`src/rtl/ref_seq_reader_if.sv`:
```
// rtl/ref_seq_reader_if.sv - request, block-stream and DRAM read signals of the reference reader
interface ref_seq_reader_if #(
    parameter int REF_LENGTH = 128
);
    logic [24:0]             ref_addr_in;
    logic [24:0]             ref_length_in;
    logic                    ref_info_valid_in;
    logic [2*REF_LENGTH-1:0] ref_seq_block_out;
    logic                    ref_seq_block_valid_out;
    logic                    ref_seq_block_rdy_in;
    logic [24:0]             dram_rd_addr_out;
    logic                    dram_rd_req_out;
    logic                    dram_rd_ack_in;
    logic [2*REF_LENGTH-1:0] dram_rd_data_in;
    logic                    dram_rd_data_valid_in;
    logic                    busy_out;
    logic                    req_overflow_out;

    // The reader masters the DRAM read port and the block stream.
    modport master (
        input  ref_addr_in, ref_length_in, ref_info_valid_in, ref_seq_block_rdy_in,
               dram_rd_ack_in, dram_rd_data_in, dram_rd_data_valid_in,
        output ref_seq_block_out, ref_seq_block_valid_out, dram_rd_addr_out,
               dram_rd_req_out, busy_out, req_overflow_out
    );

    modport slave (
        output ref_addr_in, ref_length_in, ref_info_valid_in, ref_seq_block_rdy_in,
               dram_rd_ack_in, dram_rd_data_in, dram_rd_data_valid_in,
        input  ref_seq_block_out, ref_seq_block_valid_out, dram_rd_addr_out,
               dram_rd_req_out, busy_out, req_overflow_out
    );
endinterface

```
`src/rtl/ref_seq_reader.sv`:
```
// rtl/ref_seq_reader.sv - sequential DRAM reference reader with credit-limited return FIFO
module ref_seq_reader #(
    parameter int REF_LENGTH  = 128,
    parameter int FIFO_DEPTH  = 8,
    parameter int ADDR_STRIDE = 1
) (
    input  logic             clk,
    input  logic             rst,
    ref_seq_reader_if.master bus
);
    localparam int              BW        = 2 * REF_LENGTH;
    localparam int              PW        = $clog2(FIFO_DEPTH);
    localparam int              CW        = PW + 1;
    localparam logic [24:0]     STRIDE    = 25'(ADDR_STRIDE);
    localparam logic [CW:0]     DEPTH_LIM = (CW + 1)'(FIFO_DEPTH);
    localparam logic [CW-1:0]   ONE_C     = CW'(1);
    localparam logic [PW-1:0]   ONE_P     = PW'(1);

    typedef enum logic [1:0] {IDLE, ISSUE, DRAIN} state_t;

    state_t          state_q, state_d;
    logic [24:0]     addr_q, addr_d;
    logic [24:0]     len_q, len_d;
    logic [24:0]     issued_q, issued_d;
    logic [24:0]     delivered_q, delivered_d;
    logic [24:0]     pend_addr_q, pend_addr_d;
    logic [24:0]     pend_len_q, pend_len_d;
    logic            pend_valid_q, pend_valid_d;
    logic            overflow_q, overflow_d;
    logic            zero_q, zero_d;
    logic [CW-1:0]   outstanding_q, outstanding_d;
    logic [CW-1:0]   count_q, count_d;
    logic [PW-1:0]   wr_ptr_q, wr_ptr_d;
    logic [PW-1:0]   rd_ptr_q, rd_ptr_d;
    logic [BW-1:0]   mem_q [FIFO_DEPTH];

    logic            req;
    logic            ack_fire;
    logic            ret;
    logic            pop;
    logic            blk_valid;
    logic            launch_pend;
    logic            launch_new;
    logic [24:0]     launch_addr;
    logic [24:0]     launch_len;

    // Credit rule: only ask for a read while every in-flight word already has a FIFO slot.
    assign req       = (state_q == ISSUE) &&
                       (({1'b0, outstanding_q} + {1'b0, count_q}) < DEPTH_LIM);
    assign ack_fire  = req && bus.dram_rd_ack_in;
    // Returns with nothing outstanding belong to requests issued before a reset.
    assign ret       = bus.dram_rd_data_valid_in && (outstanding_q != '0);
    assign blk_valid = (count_q != '0);
    assign pop       = blk_valid && bus.ref_seq_block_rdy_in;

    always_comb begin
        state_d      = state_q;
        addr_d       = addr_q;
        len_d        = len_q;
        issued_d     = issued_q;
        delivered_d  = delivered_q;
        pend_valid_d = pend_valid_q;
        pend_addr_d  = pend_addr_q;
        pend_len_d   = pend_len_q;
        overflow_d   = overflow_q;
        zero_d       = 1'b0;

        launch_pend = (state_q == IDLE) && pend_valid_q;
        launch_new  = (state_q == IDLE) && !pend_valid_q && bus.ref_info_valid_in;
        launch_addr = launch_pend ? pend_addr_q : bus.ref_addr_in;
        launch_len  = launch_pend ? pend_len_q  : bus.ref_length_in;

        if (launch_pend || launch_new) begin
            addr_d      = launch_addr;
            len_d       = launch_len;
            issued_d    = '0;
            delivered_d = '0;
            if (launch_len == '0) begin
                zero_d = 1'b1;
            end else begin
                state_d = ISSUE;
            end
        end

        if (launch_pend) begin
            pend_valid_d = 1'b0;
        end

        // A strobe that is not launched directly goes to the slot, which frees up when it launches.
        if (bus.ref_info_valid_in && !launch_new) begin
            if (pend_valid_q && !launch_pend) begin
                overflow_d = 1'b1;
            end else begin
                pend_valid_d = 1'b1;
                pend_addr_d  = bus.ref_addr_in;
                pend_len_d   = bus.ref_length_in;
            end
        end

        if (pop) begin
            delivered_d = delivered_q + 25'd1;
        end

        case (state_q)
            ISSUE: begin
                if (ack_fire) begin
                    addr_d   = addr_q + STRIDE;
                    issued_d = issued_q + 25'd1;
                    if (issued_q == len_q - 25'd1) begin
                        state_d = DRAIN;
                    end
                end
            end
            DRAIN: begin
                if (delivered_d == len_q) begin
                    state_d = IDLE;
                end
            end
            default: begin
            end
        endcase
    end

    always_comb begin
        count_d       = count_q;
        outstanding_d = outstanding_q;
        wr_ptr_d      = wr_ptr_q;
        rd_ptr_d      = rd_ptr_q;

        if (ret) begin
            wr_ptr_d = wr_ptr_q + ONE_P;
        end
        if (pop) begin
            rd_ptr_d = rd_ptr_q + ONE_P;
        end

        if (ret && !pop) begin
            count_d = count_q + ONE_C;
        end else if (!ret && pop) begin
            count_d = count_q - ONE_C;
        end

        if (ack_fire && !ret) begin
            outstanding_d = outstanding_q + ONE_C;
        end else if (!ack_fire && ret) begin
            outstanding_d = outstanding_q - ONE_C;
        end
    end

    always_ff @(posedge clk or posedge rst) begin
        if (rst) begin
            state_q       <= IDLE;
            addr_q        <= '0;
            len_q         <= '0;
            issued_q      <= '0;
            delivered_q   <= '0;
            pend_valid_q  <= 1'b0;
            pend_addr_q   <= '0;
            pend_len_q    <= '0;
            overflow_q    <= 1'b0;
            zero_q        <= 1'b0;
            outstanding_q <= '0;
            count_q       <= '0;
            wr_ptr_q      <= '0;
            rd_ptr_q      <= '0;
        end else begin
            state_q       <= state_d;
            addr_q        <= addr_d;
            len_q         <= len_d;
            issued_q      <= issued_d;
            delivered_q   <= delivered_d;
            pend_valid_q  <= pend_valid_d;
            pend_addr_q   <= pend_addr_d;
            pend_len_q    <= pend_len_d;
            overflow_q    <= overflow_d;
            zero_q        <= zero_d;
            outstanding_q <= outstanding_d;
            count_q       <= count_d;
            wr_ptr_q      <= wr_ptr_d;
            rd_ptr_q      <= rd_ptr_d;
        end
    end

    // Storage needs no reset: the read side is masked by the occupancy count.
    always_ff @(posedge clk) begin
        if (ret) begin
            mem_q[wr_ptr_q] <= bus.dram_rd_data_in;
        end
    end

    assign bus.dram_rd_req_out         = req;
    assign bus.dram_rd_addr_out        = addr_q;
    assign bus.ref_seq_block_valid_out = blk_valid;
    assign bus.ref_seq_block_out       = blk_valid ? mem_q[rd_ptr_q] : '0;
    assign bus.busy_out                = (state_q != IDLE) || pend_valid_q || zero_q;
    assign bus.req_overflow_out        = overflow_q;
endmodule
```
`src/flat_wrapper.sv`:
```
// flat-port wrapper written by rule: the top's interface ports become plain ports
module ref_seq_reader_flat 
#(
    parameter int REF_LENGTH  = 128,
    parameter int FIFO_DEPTH  = 8,
    parameter int ADDR_STRIDE = 1
)
  (clk, rst, bus_ref_addr_in, bus_ref_length_in, bus_ref_info_valid_in, bus_ref_seq_block_rdy_in, bus_dram_rd_ack_in, bus_dram_rd_data_in, bus_dram_rd_data_valid_in, bus_ref_seq_block_out, bus_ref_seq_block_valid_out, bus_dram_rd_addr_out, bus_dram_rd_req_out, bus_busy_out, bus_req_overflow_out);
  ref_seq_reader_if #(.REF_LENGTH(REF_LENGTH)) bus_i ();
  input  logic clk;
  input  logic rst;
  input wire logic [$bits(bus_i.ref_addr_in)-1:0] bus_ref_addr_in;
  input wire logic [$bits(bus_i.ref_length_in)-1:0] bus_ref_length_in;
  input wire logic [$bits(bus_i.ref_info_valid_in)-1:0] bus_ref_info_valid_in;
  input wire logic [$bits(bus_i.ref_seq_block_rdy_in)-1:0] bus_ref_seq_block_rdy_in;
  input wire logic [$bits(bus_i.dram_rd_ack_in)-1:0] bus_dram_rd_ack_in;
  input wire logic [$bits(bus_i.dram_rd_data_in)-1:0] bus_dram_rd_data_in;
  input wire logic [$bits(bus_i.dram_rd_data_valid_in)-1:0] bus_dram_rd_data_valid_in;
  output wire logic [$bits(bus_i.ref_seq_block_out)-1:0] bus_ref_seq_block_out;
  output wire logic [$bits(bus_i.ref_seq_block_valid_out)-1:0] bus_ref_seq_block_valid_out;
  output wire logic [$bits(bus_i.dram_rd_addr_out)-1:0] bus_dram_rd_addr_out;
  output wire logic [$bits(bus_i.dram_rd_req_out)-1:0] bus_dram_rd_req_out;
  output wire logic [$bits(bus_i.busy_out)-1:0] bus_busy_out;
  output wire logic [$bits(bus_i.req_overflow_out)-1:0] bus_req_overflow_out;
  assign bus_i.ref_addr_in = bus_ref_addr_in;
  assign bus_i.ref_length_in = bus_ref_length_in;
  assign bus_i.ref_info_valid_in = bus_ref_info_valid_in;
  assign bus_i.ref_seq_block_rdy_in = bus_ref_seq_block_rdy_in;
  assign bus_i.dram_rd_ack_in = bus_dram_rd_ack_in;
  assign bus_i.dram_rd_data_in = bus_dram_rd_data_in;
  assign bus_i.dram_rd_data_valid_in = bus_dram_rd_data_valid_in;
  assign bus_ref_seq_block_out = bus_i.ref_seq_block_out;
  assign bus_ref_seq_block_valid_out = bus_i.ref_seq_block_valid_out;
  assign bus_dram_rd_addr_out = bus_i.dram_rd_addr_out;
  assign bus_dram_rd_req_out = bus_i.dram_rd_req_out;
  assign bus_busy_out = bus_i.busy_out;
  assign bus_req_overflow_out = bus_i.req_overflow_out;
  ref_seq_reader #(.REF_LENGTH(REF_LENGTH), .FIFO_DEPTH(FIFO_DEPTH), .ADDR_STRIDE(ADDR_STRIDE)) u_core (.clk(clk), .rst(rst), .bus(bus_i));
endmodule
```
`config.mk`:
```
export PLATFORM = asap7
export DESIGN_NAME = ref_seq_reader_flat
export DESIGN_NICKNAME = d
export VERILOG_FILES = /design/src/rtl/ref_seq_reader_if.sv /design/src/rtl/ref_seq_reader.sv /design/src/flat_wrapper.sv
export SDC_FILE = /design/constraint.sdc
export NUM_CORES = 2
export LEC_CHECK = 0
export BUFFER_PORTS_ARGS = -buffer_cell BUFx2_ASAP7_75t_R
export CAP_MARGIN = 25
export CELL_PAD_IN_SITES_DETAIL_PLACEMENT = 1
export CELL_PAD_IN_SITES_GLOBAL_PLACEMENT = 2
export CORE_MARGIN = 1
export CORE_UTILIZATION = 39
export CORNER = TC
export DETAILED_ROUTE_END_ITERATION = 12
export PLACE_DENSITY = 0.85
export SLEW_MARGIN = 20
export SYNTH_ARGS = -nofsm -noshare
export SYNTH_HDL_FRONTEND = slang
export SYNTH_SLANG_ARGS = --single-unit
```
`constraint.sdc`:
```
# times in ps, capacitances in fF
create_clock -name clk -period 945 [get_ports clk]
set_input_delay 94.5 -clock clk [delete_from_list [all_inputs] [get_ports clk]]
set_output_delay 94.5 -clock clk [all_outputs]
set_load 1 [all_outputs]
```
`asap7_excerpts/config.mk`:
```
# From asap7/config.mk (excerpt)
# The design's config.mk overrides what is set with ?=.
export DONT_USE_CELLS          = *x1p*_ASAP7* *xp*_ASAP7*
export DONT_USE_CELLS          += SDF* ICG*
export MIN_ROUTING_LAYER       ?= M2
export MIN_CLK_ROUTING_LAYER   ?= M4
export MAX_ROUTING_LAYER       ?= M7
```
`asap7_excerpts/tech.lef`:
```
# From asap7/lef/asap7_tech_1x_201209.lef (excerpt)
LAYER M1
  TYPE ROUTING ;
  DIRECTION VERTICAL ;
  PITCH 0.036 ;
  WIDTH 0.018 ;
END M1
LAYER M2
  TYPE ROUTING ;
  DIRECTION HORIZONTAL ;
  WIDTH 0.018 ;
  PITCH 0.045 0.036 ;
END M2
LAYER M3
  TYPE ROUTING ;
  DIRECTION VERTICAL ;
  PITCH 0.036 ;
  WIDTH 0.018 ;
END M3
LAYER M4
  TYPE ROUTING ;
  DIRECTION HORIZONTAL ;
  PITCH 0.048 ;
  WIDTH 0.024 ;
END M4
LAYER M5
  TYPE ROUTING ;
  DIRECTION VERTICAL ;
  PITCH 0.048 ;
  WIDTH 0.024 ;
END M5
LAYER M6
  TYPE ROUTING ;
  DIRECTION HORIZONTAL ;
  PITCH 0.064 ;
  WIDTH 0.032 ;
END M6
LAYER M7
  TYPE ROUTING ;
  DIRECTION VERTICAL ;
  PITCH 0.064 ;
  WIDTH 0.032 ;
  TYPE ROUTING ;
  DIRECTION VERTICAL ;
END M7
# From asap7/lef/asap7sc7p5t_28_R_1x_220121a.lef (excerpt)
SITE asap7sc7p5t
  CLASS CORE ;
  SIZE 0.054 BY 0.270 ;
END asap7sc7p5t
```
`asap7_excerpts/setRC.tcl`:
```
# From asap7/setRC.tcl (excerpt)
# kohm/um and fF/um, for estimates until the routed wires are extracted.
set_layer_rc -layer M2 -resistance 4.62311E-02 -capacitance 1.84542E-01
set_layer_rc -layer M3 -resistance 3.63251E-02 -capacitance 1.53955E-01
set_layer_rc -layer M4 -resistance 2.03083E-02 -capacitance 1.89434E-01
set_layer_rc -layer M5 -resistance 1.93005E-02 -capacitance 1.71593E-01
set_layer_rc -layer M6 -resistance 1.18619E-02 -capacitance 1.76146E-01
set_layer_rc -layer M7 -resistance 1.25311E-02 -capacitance 1.47030E-01
set_wire_rc -signal -resistance 3.23151E-02 -capacitance 1.73323E-01
set_wire_rc -clock -resistance 5.13971E-02 -capacitance 1.44549E-01
```
`asap7_excerpts/cells.lib`:
```
/* Excerpt of the cell library that the flow read, with its values unchanged. It holds, for a
   selection of cell families, the type with the most total area after synthesis. Some cells of the
   worst setup path after synthesis are included. Some of that path's arcs have their delay table,
   in full. Units and nominal conditions, the same in each file, are given once. Other cells,
   attributes and tables are omitted. */
/* asap7/lib/NLDM/asap7sc7p5t_AO_RVT_TT_nldm_211120.lib.gz */
library (asap7sc7p5t_AO_RVT_TT_nldm_211120) {
  delay_model : table_lookup;
  capacitive_load_unit (1,ff);
  leakage_power_unit : "1pW";
  time_unit : "1ps";
  voltage_unit : "1V";
  nom_temperature : 25;
  nom_voltage : 0.7;
  operating_conditions (PVT_0P7V_25C) {
    process : 1;
    temperature : 25;
    voltage : 0.7;
  }
  cell (AO21x1_ASAP7_75t_R) {
    area : 0.08748;
    leakage_power () {
      value : 121.333;
    }
    pin (Y) {
      direction : output;
      function : "(A1 * A2) + (B)";
      max_capacitance : 46.08;
    }
    pin (A1) {
      direction : input;
      capacitance : 0.556025;
    }
    pin (A2) {
      direction : input;
      capacitance : 0.57002;
    }
    pin (B) {
      direction : input;
      capacitance : 0.570737;
    }
  }
}
/* asap7/lib/NLDM/asap7sc7p5t_OA_RVT_TT_nldm_211120.lib.gz */
library (asap7sc7p5t_OA_RVT_TT_nldm_211120) {
  lu_table_template (delay_template_7x7_x1) {
    variable_1 : input_net_transition;
    variable_2 : total_output_net_capacitance;
  }
  cell (OA211x2_ASAP7_75t_R) {
    area : 0.11664;
    leakage_power () {
      value : 158.446;
    }
    pin (Y) {
      direction : output;
      function : "(A1 * B * C) + (A2 * B * C)";
      max_capacitance : 92.16;
      timing () {
        related_pin : "A2";
        timing_sense : positive_unate;
        timing_type : combinational;
        cell_fall (delay_template_7x7_x1) {
          index_1 ("5, 10, 20, 40, 80, 160, 320");
          index_2 ("1.44, 2.88, 5.76, 11.52, 23.04, 46.08, 92.16");
          values ( \
            "31.5578, 35.5282, 41.8861, 52.5695, 72.0952, 109.872, 184.95", \
            "32.887, 36.8456, 43.1907, 53.945, 73.4635, 111.245, 186.321", \
            "35.7935, 39.7477, 46.1009, 56.8596, 76.3913, 114.163, 189.254", \
            "42.454, 46.3592, 52.7151, 63.1819, 82.8913, 120.75, 195.743", \
            "53.2941, 57.3994, 63.9327, 74.7721, 94.315, 132.015, 206.982", \
            "68.507, 72.948, 79.8174, 90.9587, 110.754, 148.618, 223.711", \
            "90.3945, 95.163, 102.684, 114.278, 134.36, 172.45, 247.637" \
          );
        }
      }
    }
    pin (A1) {
      direction : input;
      capacitance : 0.488092;
    }
    pin (A2) {
      direction : input;
      capacitance : 0.516908;
    }
    pin (B) {
      direction : input;
      capacitance : 0.393812;
    }
    pin (C) {
      direction : input;
      capacitance : 0.404454;
    }
  }
}
/* asap7/lib/NLDM/asap7sc7p5t_SEQ_RVT_TT_nldm_220123.lib */
library (asap7sc7p5t_SEQ_RVT_TT_nldm_220123) {
  cell (DFFHQNx1_ASAP7_75t_R) {
    area : 0.2916;
    leakage_power () {
      value : 229.737;
    }
    pin (QN) {
      direction : output;
      function : "IQN";
      max_capacitance : 46.08;
    }
    pin (CLK) {
      direction : input;
      capacitance : 0.474736;
    }
    pin (D) {
      direction : input;
      capacitance : 0.558822;
    }
    ff (IQN,IQNN) {
      clocked_on : "CLK";
      next_state : "!D";
    }
  }
}
/* asap7/lib/NLDM/asap7sc7p5t_SIMPLE_RVT_TT_nldm_211120.lib.gz */
library (asap7sc7p5t_SIMPLE_RVT_TT_nldm_211120) {
  lu_table_template (delay_template_7x7_x1) {
    variable_1 : input_net_transition;
    variable_2 : total_output_net_capacitance;
  }
  cell (NOR2x1_ASAP7_75t_R) {
    area : 0.08748;
    leakage_power () {
      value : 82.0628;
    }
    pin (Y) {
      direction : output;
      function : "(!A * !B)";
      max_capacitance : 46.08;
    }
    pin (A) {
      direction : input;
      capacitance : 1.00136;
    }
    pin (B) {
      direction : input;
      capacitance : 1.01718;
    }
  }
  cell (OR4x1_ASAP7_75t_R) {
    area : 0.10206;
    pin (Y) {
      direction : output;
      function : "(A) + (B) + (C) + (D)";
      max_capacitance : 46.08;
      timing () {
        related_pin : "D";
        timing_sense : positive_unate;
        timing_type : combinational;
        cell_fall (delay_template_7x7_x1) {
          index_1 ("5, 10, 20, 40, 80, 160, 320");
          index_2 ("0.72, 1.44, 2.88, 5.76, 11.52, 23.04, 46.08");
          values ( \
            "36.674, 40.7448, 47.3437, 58.3922, 78.1093, 115.792, 190.54", \
            "37.6846, 41.7428, 48.3407, 59.393, 79.099, 116.809, 191.546", \
            "39.549, 43.6281, 50.2253, 61.2706, 80.98, 118.685, 193.412", \
            "42.9612, 47.0284, 53.5922, 64.6341, 84.3385, 122.039, 196.768", \
            "47.8582, 52.0525, 58.8766, 70.0989, 89.9795, 127.712, 202.461", \
            "54.7942, 59.236, 66.3184, 77.8726, 98.0583, 136.125, 210.858", \
            "65.7483, 70.5089, 78.165, 90.1969, 110.737, 148.931, 224.166" \
          );
        }
      }
    }
    pin (A) {
      direction : input;
      capacitance : 0.596175;
    }
    pin (B) {
      direction : input;
      capacitance : 0.551855;
    }
    pin (C) {
      direction : input;
      capacitance : 0.547777;
    }
    pin (D) {
      direction : input;
      capacitance : 0.567232;
    }
  }
}
```
* Word level (Yosys, flattened, before mapping)
Memory sizes are Yosys's and may differ from the RTL's.
Index checks and enable logic that the tools add are counted.
** Operators by class
- Multiplexer cells :: 28
- Reductions and logical operators :: 31
- Eq/ne operators :: 4
- Bitwise operators :: 1
- Add/sub/neg operators :: 11
- Magnitude comparators :: 1
** Operators with widths (number)
- two-way mux 256 bit :: 1
- two-way mux 25 bit :: 10
- adder 25 x 1 -> 25 bit (second input constant) :: 3
- == test 25 bit :: 2
- zero test 25 bit :: 1
- subtractor 25 x 1 -> 25 bit (second input constant) :: 1
- two-way mux 4 bit :: 4
- logical AND 1 bit :: 13
- two-way mux 2 bit :: 5
- adder 4 x 1 -> 4 bit (second input constant) :: 2
- nonzero test 4 bit :: 2
- subtractor 4 x 1 -> 4 bit (second input constant) :: 2
- two-way mux 1 bit :: 7
- adder 3 x 1 -> 3 bit (second input constant) :: 2
- zero test 1 bit :: 6
- nonzero test 2 bit :: 3
- adder 4 x 4 -> 5 bit :: 1
- less-than comparator 5 x 4 -> 1 bit (second input constant) :: 1
- one-hot mux 2 bit (2 select lines) :: 1
- AND reduction 2 bit :: 2
- logical OR 1 bit :: 3
- == test 2 x 1 -> 1 bit (second input constant) :: 1
- == test 2 bit (second input constant) :: 1
- zero test 2 bit :: 1
- NOT 1 bit :: 1
** Word-level totals
- Word-level logic and storage cells :: 91
- Bits of input ports :: 312
- Output and inout bits :: 285
- Memories :: 1
- Memory bits (writable) :: 2048
- Flip-flop bits (word level) :: 169
** Memories
- u_core.mem_q :: depth 8, bits a word 256, read ports 1, clocked after Yosys merged registers in 0, write ports 1, RTL line ref_seq_reader.sv:35 : logic [BW-1:0] mem_q [FIFO_DEPTH];

* Depth between registers and ports, before layout
- Depth in word-level cells :: 9
- Gate-level depth with buffers :: 12
- Gate-level depth less buffers :: 11

* Worst setup path after synthesis
No wires, ideal clock.
- Path type :: flip-flop to flip-flop
- Start :: reg u_core.issued_q[2]
- End :: reg u_core.issued_q[24]
- Arrival time :: 474.7 ps
- Cell stages (with the launch flop) :: 9
- Path slack :: 461.7 ps
- Data required time :: 936.4 ps
- Buffers on the path :: 0
- Setup time :: 8.6 ps
- Path through :: DFFASRHQNx1 OR4x1 OR4x1 OR5x1 OR5x1 OR5x1 OR4x1 OA211x2 AO21x1
** Between the ends
- Word-level cells in the longest chain between the ends :: 3
** Ends and longest elaborated chain
- from (decl) :: RTL line ref_seq_reader.sv:24 : logic [24:0] issued_q, issued_d;
- from (signal assigned) :: RTL line ref_seq_reader.sv:170 : issued_q <= issued_d;
- adder 25 x 1 -> 25 bit :: RTL line ref_seq_reader.sv:108 : issued_d = issued_q + 25'd1;
- two-way mux 25 bit :: RTL line ref_seq_reader.sv:106 : if (ack_fire) begin
- two-way mux 25 bit :: RTL line ref_seq_reader.sv:104 : case (state_q)
- named net u_core.issued_d[24] :: RTL line ref_seq_reader.sv:24
The timed path passes the listed nets, and every way through them passes these cells.
A chain may end at the register's enable or synchronous reset.

* Worst setup path after layout
- Start :: reg u_core.rd_ptr_q[1]
- End :: out bus_ref_seq_block_out[68]
** Between the ends
- Word-level cells in the longest chain between the ends :: 2
** Ends and longest elaborated chain
- from (decl) :: RTL line ref_seq_reader.sv:34 : logic [PW-1:0] rd_ptr_q, rd_ptr_d;
- from (signal assigned) :: RTL line ref_seq_reader.sv:180 : rd_ptr_q <= rd_ptr_d;
- memory read (8 x 256 bit)
- two-way mux 256 bit :: RTL line ref_seq_reader.sv:194 : assign bus.ref_seq_block_out = blk_valid ? mem_q[rd_ptr_q] : '0;
- to (decl) :: RTL line flat_wrapper.sv:19 : output wire logic [$bits(bus_i.ref_seq_block_out)-1:0] bus_ref_seq_block_out;
Every way passes these cells.

* The excerpt's cells in the synthesized netlist
** Instances and area
- DFFHQNx1 :: number 2048, area 597.197 µm²
- AO21x1 :: number 2134, area 186.682 µm²
- NOR2x1 :: number 2089, area 182.746 µm²
- OA211x2 :: number 1081, area 126.088 µm²
- OR4x1 :: number 35, area 3.572 µm²
- types not in the excerpt (35) :: number 4634, area 401.883 µm²
- total :: number 12021, area 1498.168 µm²

* Cell delays on the worst setup path before layout
No wires, ideal clock.
** Start of the path
- Path type :: flip-flop to flip-flop
- Clock arrival at the launching flip-flop :: 0.0 ps
** Arcs
- DFFASRHQNx1 :: pins CLK -> QN, transitions rise -> fall, slew at the input 0.0 ps, fanout 5, load 4.32 fF, arc delay 72.2 ps
- OR4x1 :: pins C -> Y, transitions fall -> fall, slew at the input 47.3 ps, fanout 5, load 3.02 fF, arc delay 55.3 ps
- OR4x1 :: pins D -> Y, transitions fall -> fall, slew at the input 30.0 ps, fanout 2, load 1.06 fF, arc delay 43.2 ps
- OR5x1 :: pins E -> Y, transitions fall -> fall, slew at the input 17.0 ps, fanout 7, load 4.19 fF, arc delay 65.1 ps
- OR5x1 :: pins E -> Y, transitions fall -> fall, slew at the input 40.1 ps, fanout 6, load 3.75 fF, arc delay 67.1 ps
- OR5x1 :: pins E -> Y, transitions fall -> fall, slew at the input 37.3 ps, fanout 5, load 2.80 fF, arc delay 62.6 ps
- OR4x1 :: pins D -> Y, transitions fall -> fall, slew at the input 31.3 ps, fanout 4, load 2.69 fF, arc delay 51.3 ps
- OA211x2 :: pins A2 -> Y, transitions fall -> fall, slew at the input 27.8 ps, fanout 1, load 0.57 fF, arc delay 36.0 ps
- AO21x1 :: pins B -> Y, transitions fall -> fall, slew at the input 12.6 ps, fanout 1, load 0.56 fF, arc delay 22.0 ps
** End of the path
- Arrival time :: 474.7 ps
- Data required time :: 936.4 ps
- Path slack :: 461.7 ps

==> metrics <==
vias in the first global route 102,000; CTS tree built; vias per inst 7.85; unrepaired setup endpoints after global routing false; Crit path largest cell delay 92 ps; crit path cell chain BUFx3 -> BUFx3 -> OA211x2 -> OR3x1 -> AND3x1 -> BUFx2; max frequency 1480 MHz; row count 229; register bit count reported by yosys 2,217; grt ovf 0; I/O Buffers 596; Yosys warnings 1; fillcell total 23,400; PostCTS Resize Cnt 0; max capacitance violation total 0; root cell of the clock tree BUFx16f; reg2reg path depth 7; Iteration-0 DRC Markers 2,181; die area 4090 sq um; post-route setup slack 269 ps; crit path buf inv count 3; largest net degree at the start of global routing 147; crit path DAT 581 ps; all-layer global routing usage 10.6%; CP Launch Type flop; synth top area cells DFFHQNx1, AO21x1, NOR2x1, OA211x2, NAND2x1; post-route setup TNS 0 ps; Clock transition at path regs 17 ps; Leakage 1320 nW; final RePlAce weighted congestion 0.558; Synth top area share 39.9%; Crit path top cell by count BUFx3; total core area 3830 sq um; cell family with most CP delay buffers and inverters; Synth area leader DFFHQNx1; slew margin rel. 0.939%; Post-synth top cells AO21x1, NOR2x1, DFFHQNx1; cell area after synthesis 1500 sq um; final worst path period share 71.5%; setup bufs post-CTS 0; DRT Pass-1 Iters 7; first-pass GRT wire length 56.4 mm; critical path class reg2out; footprint of the multi-input gates 717 sq um; CTS buffer count 124; Post-synth top flop DFFHQNx1; Cell variety after synth 40; routed len/inst 2.75 um; Final nets 13,100; DR WL M4 3.04 mm; async set-reset flop share out of synthesis 7.62%; Starting Density 39.1%; Worst Tran Pin Value 317 ps; register area share after synthesis 44.1%; register area 661 sq um; Vias 107,000; Final min period 676 ps; worst skew pair latency 129 ps; # DRC 0; M3 routed WL 18.8 mm; critical-path maximum fanout 77; num ports 597; pre-CTS setup slack 346 ps; CTS max path bufs 4; crit path from u_core.rd_ptr_q[1]; pwr/cell area 9900 nW/um^2; antenna-violating nets left 0; Final Hold Fails 0; clk sinks 2,217; mean cell area of the mapped netlist 0.125 sq um; most common cell in the synthesized netlist AO21x1; status finished clean; final slew viol count 0; Die W 64.0 um; Fin Clk Skew 13.9 ps; H-Tree Depth 3; Final setup viols 0; Worst path depth 6; ANT cells 0; Req. time, crit path 851 ps; nature of the critical path endpoint output pin; WL M2 14.8 mm; Post-Syn Instances 12,000; Chip Height 64.0 um; Synth-to-Final Area Change 9.92%; fraction of layout cells with a size suffix above 1 23.2%; FF-to-FF Start u_core.pend_valid_q; Crit-path slowest cell OA211x2; final wirelength 37.4 mm; Worst VDD drop 3.76 mV; worst min path class in2async; Detailed Place HPWL 22.5 mm
[cells in the final DEF, fill, tap and decap left out, types with 22 or more instances in the layout]
master,n
AND2x2,23
AND3x1,307
AO21x1,2132
AOI21x1,24
BUFx10,41
BUFx2,1303
BUFx24,140
BUFx3,76
BUFx4f,22
BUFx6f,58
DFFASRHQNx1,169
DFFHQNx1,2048
INVx1,1151
NAND2x1,1131
NOR2x1,2089
OA211x2,1081
OA21x2,85
OR2x2,31
OR3x1,565
OR4x1,35
OR5x1,26
TIEHIx1,169
XNOR2x2,47
[registers in the layout (all words and copies together) (netlist names)]
register                     flops
u_core.bus.dram_rd_addr_out     25
u_core.bus.req_overflow_out      1
u_core.count_q                   4
u_core.delivered_q              25
u_core.issued_q                 25
u_core.len_q                    25
u_core.mem_q                  2048
u_core.outstanding_q             4
u_core.pend_addr_q              25
u_core.pend_len_q               25
u_core.pend_valid_q              1
u_core.rd_ptr_q                  3
u_core.state_q                   2
u_core.wr_ptr_q                  3
u_core.zero_q                    1
[tightest hold or removal path: stages]
cell	delay, ps
BUFx2	15
BUFx2	17
BUFx2	17
BUFx2	20
INVx4	11
[stage by stage]
stage                     cell area, sq um  hold slack, ps  instances  total power [W]  util (%)
after floorplan                       1510            53.7      12200           0.0124         -
after global placement                1520            57.1      12700           0.0135      39.7
after detailed placement              1520            57.1      12700           0.0137      39.7
after CTS                             1640          0.0679      13600           0.0163      42.9
after global routing                  1650            5.64      13600           0.0169      43.0
final                                 1650            13.8      13600           0.0163      43.0
[final cells by class]
cell class,count,share of cell area [%]
tie,169,0.449
timing repair buffer,1464,7.29
multi-input combinational,7695,43.5
sequential,2217,40.2
tap,689,1.22
inverter,1155,3.08
clock buffer,186,3.97
clock inverter,44,0.297
[power by group]
group	internal, W	switching (W)	total, W	leakage (nW)
Combinational	0.00397	0.00340	0.00737	709
Sequential	0.00526	0.00107	0.00633	500
Clock	0.00156	0.00104	0.00260	110
Total	0.0108	0.00550	0.0163	1320
[final timing paths]
kind                       slack [ps]                           to
max                               269    bus_ref_seq_block_out[68]
min                                14        u_core.pend_len_q[12]
max reg2reg                       316        u_core.pend_len_q[20]
min reg2reg                        56  u_core.bus.req_overflow_out
max in group asynchronous         797           u_core.wr_ptr_q[1]
min in group clk                   24         u_core.mem_q[1][105]
[routing by layer]
layer | part of all wire [%] | vias to the layer above | GRT usage (%)
M7 | 0 | - | 0
M6 | 0 | 0 | 0
M5 | 2.2 | 4 | 1.51
M4 | 8.1 | 623 | 2.08
M3 | 50 | 4645 | 22.7
M2 | 39 | 60500 | 24.8
M1 | - | 41100 | -
[kinds of logic after synthesis]
group	Yosys count	synth area share (%)
AND/OR/NAND/NOR	4259	25.1
other	1	0.00292
buffers and inverters	2108	8.01
flip-flops	2217	44.1
AO/OA/AOI/OAI	3373	22.1
XOR/XNOR	58	0.621
adder cells (fa/ha/maj)	5	0.0633
[repair_timing]
action                                 4_1_cts  5_1_grt
hold buffers                               699        1
endpoints found under the hold margin     2202        2
setup endpoints to repair                    0        0
Power figures use the tool's default switching activity.
